[src/rtl/adma_seq_ctrl.sv]
// ADMA descriptor sequencer: walks a descriptor chain in memory, launches
// data-mover transfers, handles block-gap pause/continue and error capture.
module adma_seq_ctrl (
    input  logic        clk_in_COM,
    input  logic        reset_in_COM,
    input  logic        start_REG,
    input  logic        enable_transfer_mode_REG,
    input  logic [63:0] desc_base_REG,
    input  logic        stop_block_gap_REG,
    input  logic        continue_block_gap_REG,
    input  logic        error_in_COM,
    output logic        desc_rd_req,
    output logic [63:0] desc_addr_out,
    input  logic        desc_rd_ack,
    input  logic [95:0] desc_in,
    output logic        xfer_start,
    output logic [63:0] xfer_addr,
    output logic [16:0] xfer_len,
    input  logic        block_done,
    input  logic        xfer_done,
    output logic        pause_out,
    output logic        busy,
    output logic        transfer_complete_DAT,
    output logic        int_pulse,
    output logic        dma_error
);

    localparam int unsigned ADDR_W      = 64;
    localparam int unsigned LEN_W       = 17;
    localparam int unsigned DESC_STRIDE = 12;

    localparam logic [1:0] ACT_TRAN = 2'b10;
    localparam logic [1:0] ACT_LINK = 2'b11;

    typedef enum logic [2:0] {IDLE, FDS, CADR, TFR, GAP, ERR} state_e;

    // Only the descriptor fields the sequencer acts on are kept.
    typedef struct packed {
        logic [63:0] addr;
        logic [15:0] len;
        logic [1:0]  act;
        logic        irq;
        logic        last;
        logic        valid;
    } desc_t;

    state_e              state_q;
    desc_t               desc_q;
    logic [ADDR_W-1:0]   desc_addr_q;
    logic [ADDR_W-1:0]   xfer_addr_q;
    logic [LEN_W-1:0]    xfer_len_q;
    logic                req_q, xfer_start_q, pause_q, busy_q;
    logic                complete_q, int_q, err_q;

    logic [ADDR_W-1:0]   next_addr_d;
    logic [LEN_W-1:0]    xfer_len_d;
    desc_t               desc_d;
    logic                start_ok;
    logic                unused_desc_bits;

    always_comb begin
        next_addr_d = ADDR_W'(desc_addr_q + ADDR_W'(DESC_STRIDE));
        // A zero length field encodes the maximum 64 KiB transfer.
        xfer_len_d  = (desc_q.len == 16'd0) ? LEN_W'(17'h10000) : LEN_W'({1'b0, desc_q.len});
        desc_d      = '{addr: desc_in[95:32], len: desc_in[31:16], act: desc_in[5:4],
                        irq: desc_in[2], last: desc_in[1], valid: desc_in[0]};
        start_ok    = start_REG & enable_transfer_mode_REG;
    end

    assign unused_desc_bits = ^{desc_in[15:6], desc_in[3]};

    always_ff @(posedge clk_in_COM or posedge reset_in_COM) begin
        if (reset_in_COM) begin
            state_q      <= IDLE;
            desc_q       <= '0;
            desc_addr_q  <= '0;
            xfer_addr_q  <= '0;
            xfer_len_q   <= '0;
            req_q        <= 1'b0;
            xfer_start_q <= 1'b0;
            pause_q      <= 1'b0;
            busy_q       <= 1'b0;
            complete_q   <= 1'b0;
            int_q        <= 1'b0;
            err_q        <= 1'b0;
        end else begin
            xfer_start_q <= 1'b0;
            complete_q   <= 1'b0;
            int_q        <= 1'b0;
            // A host error pre-empts every other event once a chain is active.
            if (error_in_COM && state_q != IDLE) begin
                state_q <= ERR;
                req_q   <= 1'b0;
                busy_q  <= 1'b0;
                pause_q <= 1'b0;
                err_q   <= 1'b1;
            end else begin
                case (state_q)
                    IDLE, ERR: begin
                        if (start_ok) begin
                            state_q     <= FDS;
                            desc_addr_q <= desc_base_REG;
                            req_q       <= 1'b1;
                            busy_q      <= 1'b1;
                            err_q       <= 1'b0;
                        end
                    end
                    FDS: begin
                        if (desc_rd_ack) begin
                            state_q <= CADR;
                            desc_q  <= desc_d;
                            req_q   <= 1'b0;
                        end
                    end
                    CADR: begin
                        if (!desc_q.valid) begin
                            state_q <= ERR;
                            busy_q  <= 1'b0;
                            err_q   <= 1'b1;
                        end else if (desc_q.act == ACT_TRAN) begin
                            state_q      <= TFR;
                            xfer_start_q <= 1'b1;
                            xfer_addr_q  <= desc_q.addr;
                            xfer_len_q   <= xfer_len_d;
                        end else begin
                            int_q <= desc_q.irq;
                            if (desc_q.last) begin
                                state_q    <= IDLE;
                                busy_q     <= 1'b0;
                                complete_q <= 1'b1;
                            end else begin
                                state_q     <= FDS;
                                req_q       <= 1'b1;
                                desc_addr_q <= (desc_q.act == ACT_LINK) ? desc_q.addr : next_addr_d;
                            end
                        end
                    end
                    TFR: begin
                        if (xfer_done) begin
                            int_q <= desc_q.irq;
                            if (desc_q.last) begin
                                state_q    <= IDLE;
                                busy_q     <= 1'b0;
                                complete_q <= 1'b1;
                            end else begin
                                state_q     <= FDS;
                                req_q       <= 1'b1;
                                desc_addr_q <= next_addr_d;
                            end
                        end else if (block_done && stop_block_gap_REG) begin
                            state_q <= GAP;
                            pause_q <= 1'b1;
                        end
                    end
                    GAP: begin
                        if (continue_block_gap_REG && !stop_block_gap_REG) begin
                            state_q <= TFR;
                            pause_q <= 1'b0;
                        end
                    end
                    default: state_q <= IDLE;
                endcase
            end
        end
    end

    assign desc_rd_req           = req_q;
    assign desc_addr_out         = desc_addr_q;
    assign xfer_start            = xfer_start_q;
    assign xfer_addr             = xfer_addr_q;
    assign xfer_len              = xfer_len_q;
    assign pause_out             = pause_q;
    assign busy                  = busy_q;
    assign transfer_complete_DAT = complete_q;
    assign int_pulse             = int_q;
    assign dma_error             = err_q;

endmodule

[config.mk]
export PLATFORM = ihp-sg13g2
export DESIGN_NAME = adma_seq_ctrl
export DESIGN_NICKNAME = d
export VERILOG_FILES = /design/src/rtl/adma_seq_ctrl.sv
export SDC_FILE = /design/constraint.sdc
export NUM_CORES = 1
export LEC_CHECK = 0
export ABC_AREA = 1
export ABC_CLOCK_PERIOD_IN_PS = 7000
export BUFFER_PORTS_ARGS = -buffer_cell sg13g2_buf_2
export CAP_MARGIN = 20
export CORE_AREA = 22 22 319 322
export DETAILED_ROUTE_END_ITERATION = 8
export DIE_AREA = 0 0 341 344
export PLACE_DENSITY = 0.4
export SLEW_MARGIN = 10
export SYNTH_ARGS = -nofsm -noshare
export SYNTH_HDL_FRONTEND = slang
export SYNTH_SLANG_ARGS = --single-unit
[constraint.sdc]
create_clock -name clk_in_COM -period 7 [get_ports clk_in_COM]
set_input_delay 1.4 -clock clk_in_COM [delete_from_list [all_inputs] [get_ports clk_in_COM]]
set_output_delay 1.4 -clock clk_in_COM [all_outputs]
set_load 0.005 [all_outputs]
# After elaboration in Yosys (flattened, before gate mapping)
# Index checks and enable logic that the tools add are counted.
# classes
add_sub_neg	1
n_eq_ne	24
n_mux	57
n_bitwise	2
reduce_logical	21
# op_table
op	n
64-bit two-way mux	7
64-bit one-hot mux with 3 select lines	1
64-bit by 4-bit adder with 64-bit output, second input constant	1
1-bit two-way mux	33
3-bit inequality test, second input constant	9
3-bit two-way mux	7
17-bit two-way mux	1
16-bit logical NOT	1
4-bit AND reduction	4
3-bit one-hot mux with 5 select lines	1
2-bit inequality test, second input constant	6
3-bit nonzero test	4
4-bit inequality test, second input constant	2
1-bit one-hot mux with 2 select lines	4
8-bit AND reduction	1
3-bit by 2-bit == test with 1-bit output, second input constant	2
3-bit == test, second input constant	2
3-bit AND reduction	2
6-bit AND reduction	1
5-bit nonzero test	1
2-bit == test, second input constant	2
1-bit one-hot mux with 4 select lines	1
4-bit nonzero test	1
3-bit by 1-bit == test with 1-bit output, second input constant	1
8 further kinds	10
# word_totals
register_bits	240
in_bits	170
out_inout_bits	152
word_cells	122

# Depth between registers and ports, before layout
# Gate-level depths: netlist of the first run.
# depth
depth_word	6
ltp_mapped	18
depth_no_buf	18

# Least setup slack after synthesis of the first run
# OpenSTA, ideal clock, no wires.
# synth_timing
kind	input port to flip-flop
startpoint	input error_in_COM
endpoint	register desc_addr_q[11] (netlist: desc_addr_out[11])
setup_time_ns	0.138
t_arrival_ns	2.369
required_ns	6.862
path_slack_ns	4.493
path_stages	12
path_buffers	1
path_cell_list	nand2_1 nand2_1 inv_1 nand2_1 nor2_1 buf_1 inv_1 nor2_1 inv_1 nand2_1 a21oi_1 a221oi_1
# synth_via
elab_chain_cells	3
# synth_rtl
element	line	text
from (decl)	11	input logic error_in_COM,
1-bit logical AND	91	if (error_in_COM && state_q != IDLE) begin
1-bit inverter (no line)	n/a	
8-bit AND reduction (no line)	n/a	
to (signal assigned)	102	desc_addr_q <= desc_base_REG;
to (signal assigned)	134	desc_addr_q <= (desc_q.act == ACT_LINK) ? desc_q.addr : next_addr_d;
to (signal assigned)	148	desc_addr_q <= next_addr_d;
to (decl)	49	logic [ADDR_W-1:0] desc_addr_q;
# No other way between the ends.
# A chain may end at the register's enable or synchronous reset.

# Worst setup path in the final report of the first run
# layout_timing
startpoint	input error_in_COM
endpoint	register xfer_addr_q[30] (netlist: xfer_addr[30])
# layout_via
elab_chain_cells	3
# layout_rtl
element	line	text
1-bit logical AND	91	
1-bit inverter (no line)	n/a	
4-bit AND reduction (no line)	n/a	
to (signal assigned)	123	xfer_addr_q <= desc_q.addr;
to (decl)	50	logic [ADDR_W-1:0] xfer_addr_q;
# No other way between the ends.

==> metrics.txt, run 1 <==
status=finished clean; Pins Over Slew Limit=0; RSZ-0062 raised after global routing=false; Final period util=43.2%; clock root cell=buf_16; distinct cell type count after synthesis=34; Slowest cell on crit path=buf_1; synth cell count leaders=240 x dfrbpq_1, 231 x inv_1, 189 x o21ai_1; fmax=331 MHz; Lkg Pwr=4020 nW; busiest grt layer=Metal2; Yosys top cell area share=56.0%; Routed WL per cell=34.0 µm; final hold violation count=0; Num CTS Buffers=39; Avg Inst Size Synth=15.2 µm²; first-pass GRT wire length=88.6 mm; IO Port Bufs=310; Max Fanout on Critical Path=8; Core Footprint=88600 µm²; post-CTS resize count=0; #FFs+latches synth=240; Post-DRT Antenna Nets=0; placed instance count=1757; clock tree from TritonCTS=done; initial antenna violation count=0; die area=117000 µm²; GRT overflow=0; top-count cell post-synth=dfrbpq_1; FILL cells=6065; Antenna Cells=0; Metal3 routed WL=30.5 mm; Worst setup SP type=primary input; largest net degree at the start of global routing=9; Synth Warn #=1; mapped cell area=21000 µm²; Metal4 usage=0%; VDD IR-drop max=2.55 mV; die width=341 µm; ranking of synthesized cells by area=dfrbpq_1 56%, o21ai_1 8.2%, inv_1 6.0%, nand2_1 6.0%, a21oi_1 5.1%; Final setup violation count=0; 1st-pass router iterations=4; CP endpoint kind=flip-flop; setup TNS=0 ns; worst skew pair latency=0.27 ns; multi-input logic area=7400 µm²; crit-path cells=buf_2 > nand2_1 > inv_1 > nor2_1 > nand2_1 > buf_1 > buf_1 > buf_1 > buf_1 > buf_1 > nand2_1 > o21ai_1; DR WL Metal4=710 µm; Metal2 WL=30.0 mm; pwr dens=214 nW/µm²; Synth area leader=dfrbpq_1; top_reg_cell synth=dfrbpq_1; vias per cell=5.78; IO Count=322; NumNets Final=1968; DP Worst Slack=3.64 ns; max-fanout violation count=0; Final Skew=0.00513 ns; most used cell, CP=buf_1; initial core utilization=23.7%; # clock sinks=240; Crit Path Class=primary input to flip-flop; Rel. slew slack=77.2%; via count=10400; Mapped Cells=1383; Metal3 Usage GRT=12.3%; vias in the first global route=11400; Post-Layout Cell Count=1798; GRT Overall Usage=6.75%; Worst Path Arrival=3.15 ns; Clk pin slew, worst setup/hold paths=0.03 ns; Metal2 usage=14.9%; H-tree Lvls=3; Seq/Total Area, Yosys=56.0%; slew of the pin with the lowest slew margin=0.571 ns; Max Buffers Root-to-Sink=3; GPL Wtd Cong=0.567; final setup margin=3.98 ns; initial DRC count=319; Post-CTS Setup Inserts=0; cell area after layout=26100 µm²; Placed Area=24200 µm²; CP Data Required Time=7.13 ns; worst min path class=flip-flop to flip-flop; # Taps=0; share of cells above drive strength 1=20.6%; syn_nets=1553; CP peak stage delay=0.29 ns; DRT Wirelength=61.2 mm; minimum clock period=3.02 ns; number of remaining DRC errors=0; Reg area=11800 µm²; Max-Cap Viols=0; Cell Rows=79; post-DP HPWL=50.3 mm; Die H=344 µm; # hold bufs at CTS=0; synth-to-layout area growth=24.1%
-- per-layer routing --
layer	vias to the layer above	share of wire, %
Metal2	4743	49
Metal3	83	50
Metal5	-	0.0033
Metal1	5572	-
Metal4	2	1.2
-- path summary, 6_finish.rpt --
path | from | endpoint | slack [ns] | cells after the start
worst max register to register | desc_addr_out[4]$_DFFE_PP0P_ | desc_addr_out[61]$_DFFE_PP0P_ | 4.01 | 17
min in group asynchronous | reset_in_COM | desc_addr_out[9]$_DFFE_PP0P_ | 1.50 | 2
worst min-delay path | xfer_len[0]$_DFFE_PP0P_ | xfer_len[0]$_DFFE_PP0P_ | 0.29 | 2
worst max-delay path | error_in_COM | xfer_addr[30]$_DFFE_PP0P_ | 3.98 | 12
worst min register to register | xfer_len[0]$_DFFE_PP0P_ | xfer_len[0]$_DFFE_PP0P_ | 0.29 | 2
max in group asynchronous | reset_in_COM | xfer_addr[30]$_DFFE_PP0P_ | 4.24 | 7
-- where the power goes --
group	switching, mW	internal [mW]
Sequential	0.224	2.68
Combinational	0.833	0.536
Clock	0.448	0.853
Total	1.50	4.07
-- cell type report --
| class | count | share of cell area [%] |
|---|---|---|
| flip-flops and latches | 240 | 45.1 |
| clock buffers | 41 | 7.13 |
| repair buffers | 445 | 14.5 |
| multi-input cells | 839 | 28.4 |
| inverters | 233 | 4.89 |
-- layout by cell type, fill, tap and decap left out, types with 2 or more instances in the layout --
cell type and n:
xnor2_1 3, buf_2 310, nand3_1 65, inv_1 231, mux2_1 4, nor2b_1 3, nor3_1 26, nor3_2 6
a21o_1 2, buf_1 135, buf_16 41, nand2b_1 6, a221oi_1 9, dfrbpq_1 240, o21ai_1 189, nand4_1 12
nor4_1 6, a21oi_1 117, nand2_2 6, a22oi_1 55, nand3b_1 5, and2_1 6, nor2_2 2, nand2_1 173
nor2_1 138
-- worst max-delay path, delay by kind of cell --
kind                   cells  cell delay, ns
buffers and inverters      7            1.27
AOI/OAI and AO/OA          1            0.05
and+or+nand+nor            4            0.42
-- flip-flops by register name, summed over array words and instances (netlist names) --
register and cells:
busy 1, desc_addr_out 64, desc_q 85, desc_rd_req 1, dma_error 1, int_pulse 1
pause_out 1, state_q 3, transfer_complete_DAT 1, xfer_addr 64, xfer_len 17, xfer_start 1
-- per-stage QoR --
| step | total power [mW] | utilization, % | hold WS, ns |
|---|---|---|---|
| 2_1_floorplan | 3.64 | - | 0.259 |
| 3_3_place_gp | 4.33 | 27.3 | 0.278 |
| 3_5_place_dp | 4.34 | 27.3 | 0.281 |
| 4_1_cts | 5.65 | 29.4 | 0.289 |
| 5_1_grt | 5.91 | 29.4 | 0.298 |
| 6_report | 5.58 | 29.4 | 0.285 |
-- cells by family (layout without fill, tap and decap cells) --
kind of cell / after synthesis / count (layout) / synth area share, %
AND/OR/NAND/NOR: 459 / 459 / 17.8
AO/OA/AOI/OAI: 372 / 372 / 16.8
buffers and inverters: 304 / 719 / 8.83
flip-flops: 240 / 240 / 56.0
XOR/XNOR: 4 / 4 / 0.276
multiplexers: 4 / 4 / 0.345
Note: power is estimated with default switching activity, not from simulation.
==> run 2: changes to the inputs <==
--- a/config.mk
+++ b/config.mk
@@ -6,7 +6,7 @@
 export NUM_CORES = 1
 export LEC_CHECK = 0
 export ABC_AREA = 1
-export ABC_CLOCK_PERIOD_IN_PS = 7000
+export ABC_CLOCK_PERIOD_IN_PS = 3000
 export BUFFER_PORTS_ARGS = -buffer_cell sg13g2_buf_2
 export CAP_MARGIN = 20
 export CORE_AREA = 22 22 319 322
==> constraint.sdc (replaced) <==
create_clock -name clk_in_COM -period 3 [get_ports clk_in_COM]
set_input_delay 0.6 -clock clk_in_COM [delete_from_list [all_inputs] [get_ports clk_in_COM]]
set_output_delay 0.6 -clock clk_in_COM [all_outputs]
set_load 0.005 [all_outputs]
==> metrics.txt, run 2 (synthesis gave the netlist of run 1 again) <==
status=finished clean; initial antenna violation count=0; Post-CTS Setup Inserts=0; commonest cells after routing, fill and taps aside=322 x buf_2, 240 x dfrbpq_1, 230 x inv_1, 189 x o21ai_1, 173 x nand2_1; clock root cell=buf_16; CP endpoint kind=flip-flop; largest net degree at the start of global routing=9; number of flip-flops in the largest register=85; busiest grt layer=Metal2; Max Fanout on Critical Path=8; IO Count=322; Rel. slew slack=76.4%; synth-to-layout area growth=25.2%; DRT Wirelength=61.6 mm; VDD IR-drop max=5.19 mV; Slowest cell on crit path=nand4_1; Placed Area=24400 µm²; number of remaining DRC errors=0; via count=10400; worst skew pair latency=0.27 ns; pwr dens=496 nW/µm²; vias per cell=5.73; Pins Over Slew Limit=0; initial core utilization=23.7%; final hold violation count=0; GRT Overall Usage=6.79%; RSZ-0062 raised after global routing=true; Metal2 usage=15.0%; max-fanout violation count=0; largest register by flop count=desc_q; setup TNS=0 ns; crit-path cells=nor2_2 > nor3_2 > nand4_1 > nor3_2 > nand4_1 > nor3_2 > nand2_2 > nor2b_2 > nand2_2 > nor2_2 > nand4_1 > buf_2 > nor3_2 > nand2_1 > xnor2_1 > nand2_1 > nand2_2 > nand2_2; Cell Rows=79; placed instance count=1776; commonest non-fill, non-tap cell in the layout=buf_2; FILL cells=6054; # clock sinks=240; Num CTS Buffers=39; # hold bufs at CTS=0; CP Buf/Inv Count=1; Metal4 usage=0%; worst min path class=flip-flop to flip-flop; Clk pin slew, worst setup/hold paths=0.03 ns; Max-Cap Viols=0; Antenna Cells=0; GRT overflow=0; die area=117000 µm²; cell area after layout=26300 µm²; Worst setup SP type=flip-flop; Core Footprint=88600 µm²; Lkg Pwr=4010 nW; fmax=373 MHz; Max Buffers Root-to-Sink=3; CP Data Required Time=3.15 ns; Routed WL per cell=33.9 µm; NumNets Final=1989; 1st-pass router iterations=4; Util after Layout=29.7%; post-DP HPWL=50.8 mm; Final Skew=0.00577 ns; Worst Path Arrival=2.83 ns; Final setup violation count=0; CP peak stage delay=0.21 ns; Die H=344 µm; Post-DRT Antenna Nets=0; Metal3 Usage GRT=12.3%; # Taps=0; GPL Wtd Cong=0.565; minimum clock period=2.68 ns; share of cells above drive strength 1=21.3%; clock tree from TritonCTS=done; initial DRC count=378; die width=341 µm; slew of the pin with the lowest slew margin=0.591 ns; post-CTS resize count=0; CP delay by family, top=simple AND/OR/NAND/NOR gates; Crit Path Class=flip-flop to flip-flop; IO Port Bufs=310; Final period util=89.4%; vias in the first global route=11400; Post-Layout Cell Count=1819; H-tree Lvls=3; first-pass GRT wire length=88.8 mm
-- run 2: changes by cell type in the layout (fill, tap and decap cells not counted), sizes merged --
cell	change
buf	+21
-- run 2: worst reg2reg max path, delay by kind of cell (launching register included) --
family,cells,stage delay (ns)
simple gates,16,2.15
flops,1,0.20
buf+inv,1,0.12
xor+xnor,1,0.10
-- run 2: power by group --
part           switching, mW  total, mW  internal (mW)
clock network           1.03       3.02           1.99
logic                   1.98       3.25           1.27
registers              0.524       6.78           6.25
total                   3.53       13.0           9.51
-- run 2: worst paths after layout --
path | start | end | slack, ns | depth (start not counted)
worst min register to register | xfer_addr[42]$_DFFE_PP0P_ | xfer_addr[42]$_DFFE_PP0P_ | 0.29 | 2
min in group asynchronous | reset_in_COM | desc_q[41]$_DFFE_PP0P_ | 0.81 | 3
worst max register to register | desc_addr_out[2]$_DFFE_PP0P_ | desc_addr_out[61]$_DFFE_PP0P_ | 0.32 | 18
max in group asynchronous | reset_in_COM | desc_q[62]$_DFFE_PP0P_ | 1.55 | 6
worst min-delay path | xfer_addr[42]$_DFFE_PP0P_ | xfer_addr[42]$_DFFE_PP0P_ | 0.29 | 2
worst max-delay path | desc_addr_out[2]$_DFFE_PP0P_ | desc_addr_out[61]$_DFFE_PP0P_ | 0.32 | 18
-- run 2: area by class of cell --
type / instances / area (µm²) / share of cell area (%)
inverter: 233 / 1280 / 4.85
timing repair buffer: 466 / 4020 / 15.3
multi-input combinational: 839 / 7400 / 28.1
clock buffer: 41 / 1860 / 7.07
sequential: 240 / 11800 / 44.7
-- run 2: layer usage --
metal	wire length [µm]	part of all wire, %
Metal2	30900	50
Metal3	30500	49
Metal4	219	0.36
Metal5	0	0
-- run 2: metrics by stage --
step           hold WS, ns  setup slack [ns]  power [mW]
4_1_cts              0.290             0.249        13.2
2_1_floorplan        0.259             0.137        8.46
5_1_grt              0.297           -0.0260        13.8
3_5_place_dp         0.281             0.270        10.2
6_report             0.287             0.319        13.0
3_3_place_gp         0.279             0.335        10.1
==> run 3: changes to the inputs <==
--- a/config.mk
+++ b/config.mk
@@ -9,10 +9,10 @@
 export ABC_CLOCK_PERIOD_IN_PS = 3000
 export BUFFER_PORTS_ARGS = -buffer_cell sg13g2_buf_2
 export CAP_MARGIN = 20
-export CORE_AREA = 22 22 319 322
+export CORE_AREA = 22 22 240 243
 export DETAILED_ROUTE_END_ITERATION = 8
-export DIE_AREA = 0 0 341 344
-export PLACE_DENSITY = 0.4
+export DIE_AREA = 0 0 262 265
+export PLACE_DENSITY = 0.67
 export SLEW_MARGIN = 10
 export SYNTH_ARGS = -nofsm -noshare
 export SYNTH_HDL_FRONTEND = slang
==> metrics.txt, run 3 (synthesis gave the netlist of run 1 again) <==
NumNets Final=1982; Overall Power=12.7 mW; Max-Cap Viols=0; Reg area=11800 µm²; Lkg Pwr=1510 nW; GPL Wtd Cong=0.609; final hold violation count=0; Worst Path Arrival=2.82 ns; pwr dens=487 nW/µm²; Final period util=88.0%; Util after Layout=54.4%; 1st-pass router iterations=5; largest net degree at the start of global routing=9; crit-path cells=nor2_2 > nor3_2 > nand4_1 > nor3_2 > nand4_1 > nor3_2 > nand2_2 > nor2b_2 > nand2_2 > nor2_2 > nand4_1 > nor3_2 > nand2_1 > xnor2_1 > nand2_1 > nand2_2 > nand2_2; worst min path class=flip-flop to flip-flop; Metal3 routed WL=25.0 mm; clock root cell=buf_8; Worst setup SP type=flip-flop; H-tree Lvls=3; number of flip-flops in the largest register=85; CP delay by family, top=simple AND/OR/NAND/NOR gates; # clock sinks=240; CP peak stage delay=0.26 ns; Routed WL per cell=29.1 µm; Slowest cell on crit path=nand4_1; CP endpoint kind=flip-flop; fmax=379 MHz; Cell Rows=58; Max Fanout on Critical Path=8; Clk pin slew, worst setup/hold paths=0.03 ns; vias per cell=5.87; Final setup violation count=0; die width=262 µm; slew of the pin with the lowest slew margin=0.473 ns; Pins Over Slew Limit=0; FILL cells=2713; number of remaining DRC errors=0; # hold bufs at CTS=0; post-DP HPWL=42.6 mm; first-pass GRT wire length=79.0 mm; setup TNS=0 ns; IO Count=322; CP Buf/Inv Count=0; largest register by flop count=desc_q; Max Buffers Root-to-Sink=3; max-fanout violation count=0; vias in the first global route=10900; Crit Path Class=flip-flop to flip-flop; Post-DRT Antenna Nets=0; Metal2 WL=26.8 mm; share of cells above drive strength 1=20.6%; Die H=265 µm; CP Data Required Time=3.18 ns; commonest cells after routing, fill and taps aside=312 x buf_2, 240 x dfrbpq_1, 230 x inv_1, 189 x o21ai_1, 173 x nand2_1; multi-input logic area=7400 µm²; initial core utilization=44.0%; VDD IR-drop max=7.65 mV; status=finished clean; DRT Wirelength=52.8 mm; # Taps=0; Core Footprint=47800 µm²; clock tree from TritonCTS=done; synth-to-layout area growth=23.8%; die area=69400 µm²; commonest non-fill, non-tap cell in the layout=buf_2; initial antenna violation count=0; final setup margin=0.360 ns; GRT Overall Usage=9.89%; post-CTS resize count=0; minimum clock period=2.64 ns; RSZ-0062 raised after global routing=false; Antenna Cells=0; via count=10600; IO Port Bufs=310; Post-CTS Setup Inserts=0; GRT overflow=0; worst skew pair latency=0.30 ns; DR WL Metal4=988 µm; DP Worst Slack=0.357 ns; Num CTS Buffers=39; Final Skew=0.0136 ns; Rel. slew slack=81.1%; initial DRC count=473
-- run 3: through the flow --
step                      instance area (µm²)  std cells  hold slack, ns
after detailed placement                24300       1771           0.280
after floorplan                         21000       1383           0.259
after global placement                  24300       1771           0.276
after global routing                    26000       1812           0.300
after CTS                               26000       1812           0.288
final                                   26000       1812           0.286
-- run 3: area by class of cell --
cell class,count,area share [%]
clock buffer,41,6.40
inverter,233,4.91
sequential,240,45.2
timing repair buffer,459,15.0
multi-input combinational,839,28.4
-- run 3: worst reg2reg max path, stage by stage, from the launching register on --
cell and delay [ns]:
dfrbpq_1 0.20, nor2_2 0.08, nor3_2 0.14, nand4_1 0.26, nor3_2 0.15, nand4_1 0.20, nor3_2 0.18, nand2_2 0.09
nor2b_2 0.13, nand2_2 0.15, nor2_2 0.19, nand4_1 0.22, nor3_2 0.20, nand2_1 0.10, xnor2_1 0.09, nand2_1 0.07
nand2_2 0.04, nand2_2 0.04
-- run 3: power breakdown --
part	internal, mW	switching [mW]	total [mW]
clock network	1.77	0.951	2.72
logic	1.26	1.92	3.18
registers	6.25	0.514	6.77
-- run 3: worst paths after layout --
check | depth (start not counted) | startpoint | end | slack (ns)
min | 2 | xfer_addr[36]$_DFFE_PP0P_ | xfer_addr[36]$_DFFE_PP0P_ | 0.29
max | 17 | desc_addr_out[2]$_DFFE_PP0P_ | desc_addr_out[61]$_DFFE_PP0P_ | 0.36
max in group asynchronous | 6 | reset_in_COM | desc_addr_out[14]$_DFFE_PP0P_ | 1.55
min reg2reg | 2 | xfer_addr[36]$_DFFE_PP0P_ | xfer_addr[36]$_DFFE_PP0P_ | 0.29
max reg2reg | 17 | desc_addr_out[2]$_DFFE_PP0P_ | desc_addr_out[61]$_DFFE_PP0P_ | 0.36
min in group asynchronous | 3 | reset_in_COM | desc_q[24]$_DFFE_PP0P_ | 0.75
-- run 3: metal layers --
metal   track usage, %  share of wire (%)
Metal3            16.8                 47
Metal2            23.1                 51
Metal5               0             0.0095
Metal4           0.241                1.9
